## src/rtl/serial_pkg.sv

```systemverilog
// rtl/serial_pkg.sv - shared FSM encodings and parameter range check for the serial adder
package serial_pkg;

    localparam logic [1:0] ST_IDLE  = 2'b00;
    localparam logic [1:0] ST_SHIFT = 2'b01;
    localparam logic [1:0] ST_DONE  = 2'b10;

    localparam int WIDTH_MIN = 2;
    localparam int WIDTH_MAX = 32;

    function automatic bit width_ok(input int w);
        return (w >= WIDTH_MIN) && (w <= WIDTH_MAX);
    endfunction

endpackage

```

## src/rtl/serial_fa_cell.sv

```systemverilog
// rtl/serial_fa_cell.sv - combinational full adder built from two half-adder stages
module serial_fa_cell (
    input  logic i_a,
    input  logic i_b,
    input  logic i_cin,
    output logic o_s,
    output logic o_cout
);

    logic w_hs1_s;
    logic w_hs1_c;
    logic w_hs2_c;

    assign w_hs1_s = i_a ^ i_b;
    assign w_hs1_c = i_a & i_b;
    assign o_s     = w_hs1_s ^ i_cin;
    assign w_hs2_c = w_hs1_s & i_cin;
    assign o_cout  = w_hs1_c | w_hs2_c;

endmodule

```

## src/rtl/serial_adder.sv

```systemverilog
// rtl/serial_adder.sv - bit-serial WIDTH-bit adder with valid/ready operand and result handshakes
module serial_adder
    import serial_pkg::*;
#(
    parameter int WIDTH = 8
) (
    input  logic             clk,
    input  logic             rst_n,
    input  logic             in_valid,
    output logic             in_ready,
    input  logic [WIDTH-1:0] a_in,
    input  logic [WIDTH-1:0] b_in,
    output logic             out_valid,
    input  logic             out_ready,
    output logic [WIDTH-1:0] sum_out,
    output logic             carry_out
);

    localparam int CNT_W = $clog2(WIDTH);
    localparam logic [CNT_W-1:0] CNT_LAST = CNT_W'(WIDTH - 1);

    generate
        if (!width_ok(WIDTH)) begin : g_bad_width
            $error("serial_adder: WIDTH out of range");
        end
    endgenerate

    logic [1:0]       r_state;
    logic [WIDTH-1:0] r_a;
    logic [WIDTH-1:0] r_b;
    logic [WIDTH-1:0] r_sum;
    logic             r_carry;
    logic [CNT_W-1:0] r_cnt;

    logic w_s;
    logic w_cout;
    logic w_accept;
    logic w_last;

    serial_fa_cell u_fa (
        .i_a    (r_a[0]),
        .i_b    (r_b[0]),
        .i_cin  (r_carry),
        .o_s    (w_s),
        .o_cout (w_cout)
    );

    assign in_ready  = (r_state == ST_IDLE);
    assign out_valid = (r_state == ST_DONE);
    assign w_accept  = in_valid & in_ready;
    assign w_last    = (r_cnt == CNT_LAST);

    // The carry flop doubles as carry_out, so it is final exactly when DONE is entered.
    assign sum_out   = r_sum;
    assign carry_out = r_carry;

    always_ff @(posedge clk or negedge rst_n) begin
        if (!rst_n) begin
            r_state <= ST_IDLE;
            r_a     <= '0;
            r_b     <= '0;
            r_sum   <= '0;
            r_carry <= 1'b0;
            r_cnt   <= '0;
        end else begin
            case (r_state)
                ST_IDLE: begin
                    if (w_accept) begin
                        r_a     <= a_in;
                        r_b     <= b_in;
                        r_sum   <= '0;
                        r_carry <= 1'b0;
                        r_cnt   <= '0;
                        r_state <= ST_SHIFT;
                    end
                end
                ST_SHIFT: begin
                    r_a     <= {1'b0, r_a[WIDTH-1:1]};
                    r_b     <= {1'b0, r_b[WIDTH-1:1]};
                    r_sum   <= {w_s, r_sum[WIDTH-1:1]};
                    r_carry <= w_cout;
                    r_cnt   <= r_cnt + CNT_W'(1);
                    if (w_last) begin
                        r_state <= ST_DONE;
                    end
                end
                ST_DONE: begin
                    if (out_ready) begin
                        r_state <= ST_IDLE;
                    end
                end
                default: begin
                    r_state <= ST_IDLE;
                end
            endcase
        end
    end

endmodule

```

## config.mk

```make
export PLATFORM = asap7
export DESIGN_NAME = serial_adder
export DESIGN_NICKNAME = d
export VERILOG_FILES = /design/src/rtl/serial_pkg.sv /design/src/rtl/serial_fa_cell.sv /design/src/rtl/serial_adder.sv
export SDC_FILE = /design/constraint.sdc
export NUM_CORES = 1
export LEC_CHECK = 0
export BUFFER_PORTS_ARGS = -buffer_cell BUFx2_ASAP7_75t_R
export CORE_UTILIZATION = 35
export CORNER = BC
export CTS_CLUSTER_SIZE = 25
export DETAILED_ROUTE_END_ITERATION = 12
export SYNTH_ARGS = -nofsm -noshare
export SYNTH_HDL_FRONTEND = slang
export SYNTH_SLANG_ARGS = --single-unit
```

## constraint.sdc

```tcl
# times in ps, capacitances in fF
create_clock -name clk -period 170 [get_ports clk]
set_clock_uncertainty 5 [all_clocks]
set_input_delay 34 -clock clk [delete_from_list [all_inputs] [get_ports clk]]
set_output_delay 34 -clock clk [all_outputs]
set_load 1 [all_outputs]
```

After elaboration in Yosys (flattened, before gate mapping)
Index checks and enable logic that the tools add are counted.

word-level totals
  register bits after elaboration = 30
  input bits = 20

operators by class
  bitwise gates (word level) = 6
  equal/unequal tests = 6
  multiplexer cells = 14
  reduce and logical (&&, ||, !) cells = 4
  add/sub/neg operators = 1

operators with widths
  operator                                                         count
  8-bit case mux with 2 select lines                               3
  8-bit two-way mux                                                3
  2-bit two-way mux                                                3
  2-bit case mux with 3 select lines                               1
  3-bit case mux with 2 select lines                               1
  2-bit by 1-bit != test with 1-bit output, second input constant  2
  3-bit by 1-bit adder with 3-bit output, second input constant    1
  1-bit AND                                                        3
  3-bit == test, second input constant                             1
  3-bit two-way mux                                                1
  3-bit AND reduction                                              1
  2-bit by 1-bit == test with 1-bit output, second input constant  1
  2-bit == test, second input constant                             1
  2-bit zero test                                                  1
  2-bit != test, second input constant                             1
  1-bit case mux with 2 select lines                               1
  2-bit AND reduction                                              1
  2-bit nonzero test                                               1
  1-bit bitwise XOR                                                2
  1-bit two-way mux                                                1
  1-bit bitwise OR                                                 1

Logic depth before layout (Yosys ltp)
Gate-level depths: netlist of the first run.

  depth after elaboration = 4
  gate-level depth with buffers = 5
  depth with buffers taken out = 4

Cells and area by module
From an unflattened synthesis of the first run, not the netlist that was laid out.

unflattened totals
  cell total of the unflattened synthesis = 148
  area, all modules = 22.060 um2

modules (own cells, without submodules)
  module          times used  area an instance (um2)  cells an instance
  serial_adder    1           21.710                  145
  serial_fa_cell  1           0.350                   3

Least setup slack after synthesis of the first run
No wires, ideal clock.

  path type = register -> register
  from = register r_state[1]
  to = register r_b[0]
  path slack = 9.3 ps
  clock period less this slack = 160.7 ps
  cell stages (with the launch flop) = 6
  required time = 149.9 ps
  data arrival time = 140.6 ps
  library setup time = 15.1 ps
  buffers on the path = 1
  path through = DFFASRHQNx1 > INVx5 > BUFx12f > OR3x1 > OA211x2 > AOI21x1

on the way
  longest elaborated chain between the ends = 4
  elaborated cells between the ends (all ways) = 7

ends and longest elaborated chain
  item                                                       line                                    RTL
  from (decl)                                                serial_adder.sv:28                      logic [1:0] r_state;
  from (signal assigned)                                     serial_adder.sv:59                      r_state <= ST_IDLE;
  from (signal assigned)                                     serial_adder.sv:74                      r_state <= ST_SHIFT;
  from (signal assigned)                                     serial_adder.sv:84                      r_state <= ST_DONE;
  2-bit zero test                                            serial_adder.sv:48, serial_adder.sv:66
  1-bit AND                                                  serial_adder.sv:50                      assign w_accept = in_valid & in_ready;
  2-bit by 1-bit != test with 1-bit output (no source line)  --
  2-bit AND reduction (no source line)                       --
  to (signal assigned)                                       serial_adder.sv:70                      r_b <= b_in;
  to (signal assigned)                                       serial_adder.sv:79                      r_b <= {1'b0, r_b[WIDTH-1:1]};
  to (decl)                                                  serial_adder.sv:30                      logic [WIDTH-1:0] r_b;

Parallel ways exist; a longest one is shown, timed or not.
A chain may end at the register's enable or synchronous reset.

Final worst setup path of the first run
  from = register r_state[1]
  to = output in_ready

on the way
  longest elaborated chain between the ends = 1

ends and longest elaborated chain
  item             line                RTL
  2-bit zero test  serial_adder.sv:48  assign in_ready = (r_state == ST_IDLE);
  to (decl)        serial_adder.sv:10  output logic in_ready,

Every way passes these cells.

==> key figures, run 1 <==
Power
  • Lkg Pwr: 11.9 nW
  • Tot Pwr: 1.47 mW
  • PwrDens: between 50000 and 60000 nW/um^2
  • Worst vdd rail ir drop: between 10000 and 15000 uV

Route
  • DRT iter0 DRCs: 50
  • WL final: roughly 430 um
  • Routed len/inst: ~1.6 um
  • Routed via count: around 1600
  • Via-to-Cell Ratio: approximately 5.8
  • Drt drc: 0
  • Remaining antenna violation count after routing: 0
  • Drt pass-1 iters: 2

Layout
  • Share of layout cells above drive strength 1: 0.329
  • Fill count: ~350
  • # diodes: 0
  • Area taken by multi-input logic gates: slightly above 8 um^2
  • Final Non-Filler Cells: 274
  • Final #Nets: approximately 240
  • Register area: about 11 um^2
  • Area delta synth->final: 27.2%

Die
  • Starting Density: 0.357
  • Height of the die: between 9 and 10 um
  • Core ar.: slightly above 60 um^2
  • Total Die Area: approximately 99 um^2
  • I/O pins: 31
  • FP Rows: 29
  • DIE WIDTH: ~9.9 um

Outcome
  • Violated checks: negative setup slack
  • Outcome: complete, but fails checks

CTS
  • Clock Sinks: 30
  • Clock Latency Late Sink: 36 ps
  • Clk pin slew, worst setup/hold paths: ~19 ps
  • TritonCTS clock tree: done
  • H-tree depth: 2
  • Num CTS Buffers: 5
  • CTS Hold Bufs: 0
  • Maximum root-to-sink buffer count: 2
  • CTS root buffer: BUFx2

Critical path
  • Crit end category: output port
  • Reg2Reg Depth: 5
  • WS Path Type: reg2out
  • WP data required: 131 ps
  • Worst Setup Start Kind: flop
  • CP arrival: around 130 ps
  • Crit path max fanout: 4

Timing
  • RSZ-0062 raised after global routing: true
  • Final hold vios: 0
  • Setup violation total in the final timing report: 2
  • Worst slew pin tran: 102 ps
  • Setup slack after layout: -2.56 ps
  • Pins Over Slew Limit: 0
  • Period utilization: 1.02
  • Post-layout min period: about 170 ps
  • Max-slew headroom: 0.682
  • Max frequency: between 5 and 6 GHz

Global route
  • First-pass GRT wire length: approximately 700 um
  • Vias in the first global route: 1518
  • GRT Total Usage: 0.0567
  • GRT overflow: 0
  • Largest net degree at the start of global routing: 31

Logic synthesis
  • Sequential area share after synthesis: 0.516
  • Cell Area, Synth: approximately 22 um^2
  • Avg Synthesized Cell Area: around 0.15 um^2
  • Ys Warns: 1
  • Synth cell types: 22
  • Synth Instances: around 150
  • Yosys reg bits: 30

Job
  • Max-cap violations: 0

Placed design
  • Setup slack at placement: 10.3 ps
  • RD Place Congestion: between 0.5 and 0.6
  • Port Buffers: 30
  • Placed insts: between 200 and 300
  • Detail Placement HPWL: between 200 and 300 um

Min path
  • Min-delay worst type: in2async
==> flip-flops by register name, indices dropped and copies added (netlist names) <==
name and count:
r_a 8, r_b 8, sum_out 8, r_cnt 3, r_state 2, carry_out 1
==> layout make-up <==
cell class,instances,share of cell area
Sequential cell,30,0.405
Multi-Input combinational cell,74,0.291
Timing Repair Buffer,42,0.125
Tap cell,58,0.0603
Inverter,33,0.0535
Tie cell,30,0.0468
Clock buffer,7,0.0182
==> worst max-delay path: stages, from the launching register on <==
cell and delay [ps]:
DFFASRHQNx1 41, BUFx3 19, BUFx6f 14, AND2x4 12, BUFx6f 11
==> layer usage <==
layer | wire [um] | global-route usage | up-vias
M7 | 0 | 0 | -
M3 | 208 | 0.108 | 69
M6 | 0 | 0 | 0
M2 | 176 | 0.127 | 878
M5 | 21 | 0.0233 | 0
M4 | 24 | 0.0194 | 24
M1 | - | - | 606
==> per-stage QoR <==
| stage | hold WS, ps | TNS [ps] | cell area [um^2] | utilization |
|---|---|---|---|---|
| final | 6.82 | -2.66 | 28.1 | 0.454 |
| after global routing | 7.36 | -12.7 | 28.1 | 0.454 |
| after CTS | 8.55 | -2.98 | 28.0 | 0.454 |
| after detailed placement | 33.6 | 0 | 26.7 | 0.432 |
| after global placement | 33.0 | 0 | 26.7 | 0.432 |
| after floorplan | 12.1 | 0 | 23.3 | - |
==> placed cells by master (no fill, tap or decap) <==
cell         Yosys  layout
OA211x2         14      14
AO32x1           7       7
AND2x4           0       1
TIEHIx1          1      30
AND3x1           2       2
FAx1             1       1
AO22x1           6       6
OA21x2           2       2
INVx5            1       1
BUFx2            3      36
BUFx4f           0       1
AOI21x1         14      14
AO21x2           1       1
INVx1           32      32
AOI22x1          1       1
AO21x1           2       2
BUFx6f           2       4
OAI22x1          2       2
DFFASRHQNx1     30      30
BUFx3            3       8
AND2x2           4       3
NAND2x1          2       2
OR3x1           16      16
==> power breakdown <==
group	leakage [nW]	internal, mW	switching, mW
clock network	0.304	0.0545	0.0831
registers	3.41	0.441	0.0878
logic	8.22	0.401	0.399
==> cells in the mapped netlist <==
library cell	number	area, um^2
INVx1	32	1.40
DFFASRHQNx1	30	11.4
OR3x1	16	1.40
AOI21x1	14	1.63
OA211x2	14	1.63
AO32x1	7	0.816
AO22x1	6	0.787
AND2x2	4	0.350
BUFx2	3	0.219
BUFx3	3	0.262
AND3x1	2	0.175
AO21x1	2	0.175
BUFx6f	2	0.292
NAND2x1	2	0.175
OA21x2	2	0.204
OAI22x1	2	0.292
AO21x2	1	0.102
AOI22x1	1	0.146
BUFx12f	1	0.262
FAx1	1	0.204
INVx5	1	0.102
TIEHIx1	1	0.0437
==> kinds of logic after synthesis <==
group	Yosys count	synth area share
and+or+nand+nor	24	0.0952
other	1	0.00198
buffers and inverters	42	0.115
AOI/OAI and AO/OA	49	0.263
adders and majority gates	1	0.00926
DFF	30	0.516
==> worst paths after layout <==
kind | to | from | slack [ps]
max | in_ready | r_state[1] | -3
min | r_b[6] | rst_n | 7
max reg2reg | r_b[0] | r_state[0] | 3
min reg2reg | r_cnt[2] | r_cnt[2] | 33
max in group asynchronous | r_cnt[0] | rst_n | 130
min in group clk | r_state[1] | out_ready | 10
==> what timing repair did <==
action,CTS,global route
gates resized for setup,8,1
setup endpoints to repair,2,6
pin swaps,0,1
cloned,1,0
setup buffers,5,0
Power figures use the tool's default switching activity.
==> run 2, diff against run 1 <==
Settings changed: PLACE_DENSITY set to 0.68, RECOVER_POWER set to 100, SLEW_MARGIN set to 15.
==> run 2 against run 1 <==
  * The run still ends with negative setup slack unresolved
  * Hold slack worse by 3.0 ps
  * Combinational power is 1% higher
  * Non-clock buffer count increased by 2
  * First-iteration DRC count fell by 44%
  * Highest routed layer unchanged
==> key figures, run 2 (synthesized netlist as in run 1, its figures left out) <==
Outcome
  • Outcome: complete, but fails checks
  • Violated checks: negative setup slack

Global route
  • Vias in the first global route: ~1500
  • GRT Total Usage: 0.0569
  • GRT overflow: 0
  • First-pass GRT wire length: a little over 700 um
  • Largest net degree at the start of global routing: 31

Layout
  • Post-Layout Inst Area: 28.6 um^2
  • Final #Nets: between 200 and 250
  • Share of layout cells above drive strength 1: 0.338
  • Commonest non-fill, non-tap cells in the layout: BUFx2, INVx1, DFFASRHQNx1, TIEHIx1, OR3x1
  • Final Util: 0.463
  • # diodes: 0
  • Final Non-Filler Cells: 277
  • Fill count: around 330
  • Most common cell after layout, fill and taps aside: BUFx2
  • Area delta synth->final: 29.6%

Job
  • Max-cap violations: 0

Min path
  • Min-delay worst type: in2async

Power
  • Clock power share: 0.133
  • Gate power share: 0.524
  • Sw Pwr: between 0.5 and 0.6 mW
  • Switch share: 0.377
  • Lkg Pwr: approximately 12 nW
  • Int Power: between 0.9 and 1 mW
  • Register share of total power: 0.343
  • PwrDens: 54000 nW/um^2
  • Worst vdd rail ir drop: approximately 11000 uV

Placed design
  • RD Place Congestion: about 0.5
  • Placed insts: roughly 260
  • Port Buffers: 30
  • Area of placed instances: between 20 and 30 um^2
  • Detail Placement HPWL: about 290 um

Critical path
  • Crit end category: flop
  • CP arrival: a little under 200 ps
  • Reg-to-reg critical path endpoint: r_b[0]
  • WP data required: about 190 ps
  • Worst Setup Start Kind: flop
  • Reg2Reg Depth: 6
  • Crit path max fanout: 17
  • RR Startpoint: r_state[1]
  • R2r setup slk: -4 ps
  • WS Path Type: reg2reg

CTS
  • TritonCTS clock tree: done
  • Maximum root-to-sink buffer count: 2
  • CTS root buffer: BUFx2
  • Clock Sinks: 30
  • Num CTS Buffers: 5
  • Clk pin slew, worst setup/hold paths: about 21 ps
  • H-tree depth: 2
  • Clock Latency Late Sink: 37 ps
  • CTS Hold Bufs: 0

Timing
  • Pins Over Slew Limit: 0
  • Final hold vios: 0
  • Period utilization: 1.02
  • RSZ-0062 raised after global routing: true
  • Max-slew headroom: 0.684
  • Worst slew pin tran: between 100 and 150 ps
  • Setup violation total in the final timing report: 19
  • Max frequency: ~5.7 GHz
  • Sum Neg Setup Slack: -39.9 ps
  • Post-layout min period: 174 ps
  • Setup slack after layout: -4.23 ps

Die
  • Starting Density: 0.357
  • I/O pins: 31
  • Height of the die: ~10 um
  • DIE WIDTH: 9.94 um
  • Total Die Area: 98.7 um^2
  • Core ar.: just over 60 um^2
  • FP Rows: 29

Route
  • Drt pass-1 iters: 2
  • WL final: between 400 and 500 um
  • Via-to-Cell Ratio: slightly below 6
  • Remaining antenna violation count after routing: 0
  • Routed len/inst: 1.55 um
  • Drt drc: 0
  • DRT iter0 DRCs: 28
  • Routed via count: between 1500 and 2000
[run 2: worst max-delay path by stage]
stage	start	to	slack, ps	cells after the start
floorplan	r_state[1]	r_b[0]	9	5
global placement	r_state[1]	sum_out[0]	9	4
detailed placement	r_state[1]	sum_out[3]	8	4
CTS	r_state[1]	sum_out[3]	-0.1	6
global route	r_state[1]	sum_out[3]	-8	6
finish	r_state[1]	r_b[0]	-4	6
[run 2: final cells by class]
class / count / area [um^2] / share of cell area
clock buffers: 8 / 0.846 / 0.0296
inverters: 33 / 1.50 / 0.0526
multi-input cells: 74 / 8.21 / 0.287
flip-flops and latches: 30 / 11.4 / 0.398
well taps: 58 / 1.69 / 0.0592
tie cells: 30 / 1.31 / 0.0459
repair buffers: 44 / 3.63 / 0.127
[run 2: power by group through the flow]
stage,clock (mW),sequential (mW),combinational (mW)
3_3_place_gp,0,0.541,0.717
4_1_cts,0.208,0.527,0.786
5_1_grt,0.217,0.535,0.846
3_5_place_dp,0,0.542,0.720
6_report,0.205,0.528,0.808
2_1_floorplan,0,0.533,0.643
[run 2: critical path, cell delays in order (launching register included)]
cell         delay, ps
DFFASRHQNx1         46
BUFx3               18
INVx5                5
BUFx3               21
OR3x1               23
OA211x2             28
AOI21x1             10
[run 2: what timing repair did]
action	CTS	global route
setup buffers	5	2
setup endpoints to repair	2	26
gates resized for setup	7	3
cloned	1	0
[run 2: per-stage QoR]
| step | power [mW] | setup slack, ps | hold slack [ps] |
|---|---|---|---|
| floorplan | 1.18 | 9.26 | 12.1 |
| global route | 1.60 | -7.81 | 3.99 |
| CTS | 1.52 | -0.0976 | 5.51 |
| finish | 1.54 | -4.23 | 3.85 |
| detailed placement | 1.26 | 7.88 | 33.8 |
| global placement | 1.26 | 9.26 | 32.9 |
[run 2: per-layer routing]
layer | vias up | track usage | wire length [um]
M2 | 899 | 0.125 | 166
M3 | 103 | 0.107 | 204
M6 | 0 | 0 | 0
M5 | 0 | 0.0220 | 16
M7 | - | 0 | 0
M4 | 23 | 0.0265 | 42
M1 | 611 | - | -
==> run 3, diff against run 2 <==
Settings changed: CELL_PAD_IN_SITES_DETAIL_PLACEMENT set to 0, CELL_PAD_IN_SITES_GLOBAL_PLACEMENT set to 1, PLACE_DENSITY 0.68 to 0.78.
==> run 3 against run 2 <==
  * Critical path depth down 2
  * Utilization up 0.17 points
  * Power increased by 0.76%
  * The run still ends with negative setup slack unresolved
  * Sequential power is essentially flat
  * Largest cell class unchanged
  * Fmax decreased by 1.0%
  * Register-to-register slack improved by 2 ps
  * Combinational power rose by 1%
  * Non-clock buffer count is 1 higher
==> key figures, run 3 (synthesized netlist as in run 1, its figures left out) <==
Outcome
  • Outcome: complete, but fails checks
  • Violated checks: negative setup slack

Timing
  • Final hold vios: 0
  • Max frequency: about 5.7 GHz
  • Pins Over Slew Limit: 0
  • Sum Neg Setup Slack: -17.3 ps
  • Setup slack after layout: -6.01 ps
  • RSZ-0062 raised after global routing: true
  • Post-layout min period: around 180 ps
  • Setup violation total in the final timing report: 11
  • Max-slew headroom: 0.685
  • Period utilization: 1.04
  • Worst slew pin tran: around 100 ps

Route
  • Via-to-Cell Ratio: between 5 and 6
  • Drt pass-1 iters: 3
  • Routed len/inst: 1.53 um
  • Routed via count: 1600
  • Drt drc: 0
  • WL final: roughly 420 um
  • Remaining antenna violation count after routing: 0
  • DRT iter0 DRCs: 12

Placed design
  • Placed insts: 260
  • Area of placed instances: about 27 um^2
  • Port Buffers: 30
  • Detail Placement HPWL: about 290 um
  • RD Place Congestion: 0.491

Min path
  • Min-delay worst type: in2async

Power
  • Tot Pwr: between 1.5 and 2 mW
  • Worst vdd rail ir drop: approximately 9100 uV
  • Lkg Pwr: approximately 12 nW
  • PwrDens: approximately 54000 nW/um^2

Global route
  • Vias in the first global route: 1474
  • GRT Total Usage: 0.0562
  • Largest net degree at the start of global routing: 31
  • GRT overflow: 0
  • First-pass GRT wire length: 695 um

Layout
  • Final Non-Filler Cells: between 200 and 300
  • Share of layout cells above drive strength 1: 0.341
  • Final Util: 0.464
  • Final #Nets: 240
  • Area delta synth->final: 30.0%
  • # diodes: 0
  • Most common cell after layout, fill and taps aside: BUFx2
  • Commonest non-fill, non-tap cells in the layout: BUFx2, INVx1, DFFASRHQNx1, TIEHIx1, OR3x1
  • Post-Layout Inst Area: about 29 um^2

CTS
  • H-tree depth: 2
  • Num CTS Buffers: 5
  • Clock Sinks: 30
  • Clk pin slew, worst setup/hold paths: roughly 22 ps
  • Clock Latency Late Sink: around 37 ps
  • Maximum root-to-sink buffer count: 2
  • TritonCTS clock tree: done
  • CTS root buffer: BUFx2

Die
  • Height of the die: between 9 and 10 um
  • Starting Density: 0.357
  • Core ar.: 61.7 um^2
  • Total Die Area: roughly 100 um^2
  • FP Rows: 29
  • DIE WIDTH: 9.94 um
  • I/O pins: 31

Critical path
  • WS Path Type: reg2out
  • Worst Setup Start Kind: flop
  • WP data required: about 130 ps
  • Crit end category: output port
  • CP arrival: ~140 ps
  • Crit path max fanout: 5

Job
  • Max-cap violations: 0
==> run 3: what timing repair did <==
item,in CTS,in global routing
cloned,1,0
hold buffers,0,0
hold endpoints to repair,0,0
resized for setup,10,3
setup buffers,6,3
endpoints found under the setup margin,2,24
pin swaps,0,2
==> run 3: worst paths after layout <==
path | slack [ps] | cells after the start | endpoint | startpoint
min in group clk | 8 | 3 | r_state[1] | out_ready
max in group asynchronous | 132 | 1 | r_cnt[2] | rst_n
setup / recovery | -6 | 4 | in_ready | r_state[1]
hold reg to reg | 34 | 1 | r_cnt[2] | r_cnt[2]
hold / removal | 4 | 1 | r_a[1] | rst_n
setup reg to reg | -2 | 5 | r_b[5] | r_state[0]
==> run 3: area by class of cell <==
cell class / count / area (um^2)
clock buffers: 8 / 0.889
fillers: 356 / 33.1
inverters: 33 / 1.50
multi-input cells: 74 / 8.15
flip-flops and latches: 30 / 11.4
well taps: 58 / 1.69
tie cells: 30 / 1.31
repair buffers: 45 / 3.75
==> run 3: per-layer routing <==
layer / routed length, um / GRT usage / vias up
M7: 0 / 0 / -
M6: 0 / 0 / 0
M5: 24 / 0.0263 / 0
M4: 39 / 0.0194 / 22
M3: 197 / 0.105 / 90
M2: 162 / 0.126 / 875
M1: - / - / 613
==> run 3: through the flow <==
| stage | worst slack (ps) | hold WS [ps] |
|---|---|---|
| after floorplan | 9.26 | 12.1 |
| after global placement | 10.8 | 33.0 |
| after detailed placement | 10.1 | 33.3 |
| after CTS | -6.41 | 7.00 |
| after global routing | -9.32 | 6.25 |
| final | -6.01 | 4.17 |
==> run 3: worst max-delay path, cell delays in order (launching register included) <==
cell and delay [ps]:
DFFASRHQNx1 41, BUFx3 20, BUFx6f 15, AND2x4 13, BUFx6f 11
==> run 3: power by group <==
part | leakage, nW | switching (mW) | internal [mW]
clock network | 0.674 | 0.0918 | 0.118
logic | 8.37 | 0.401 | 0.415
registers | 3.41 | 0.0872 | 0.441
total | 12.5 | 0.580 | 0.974
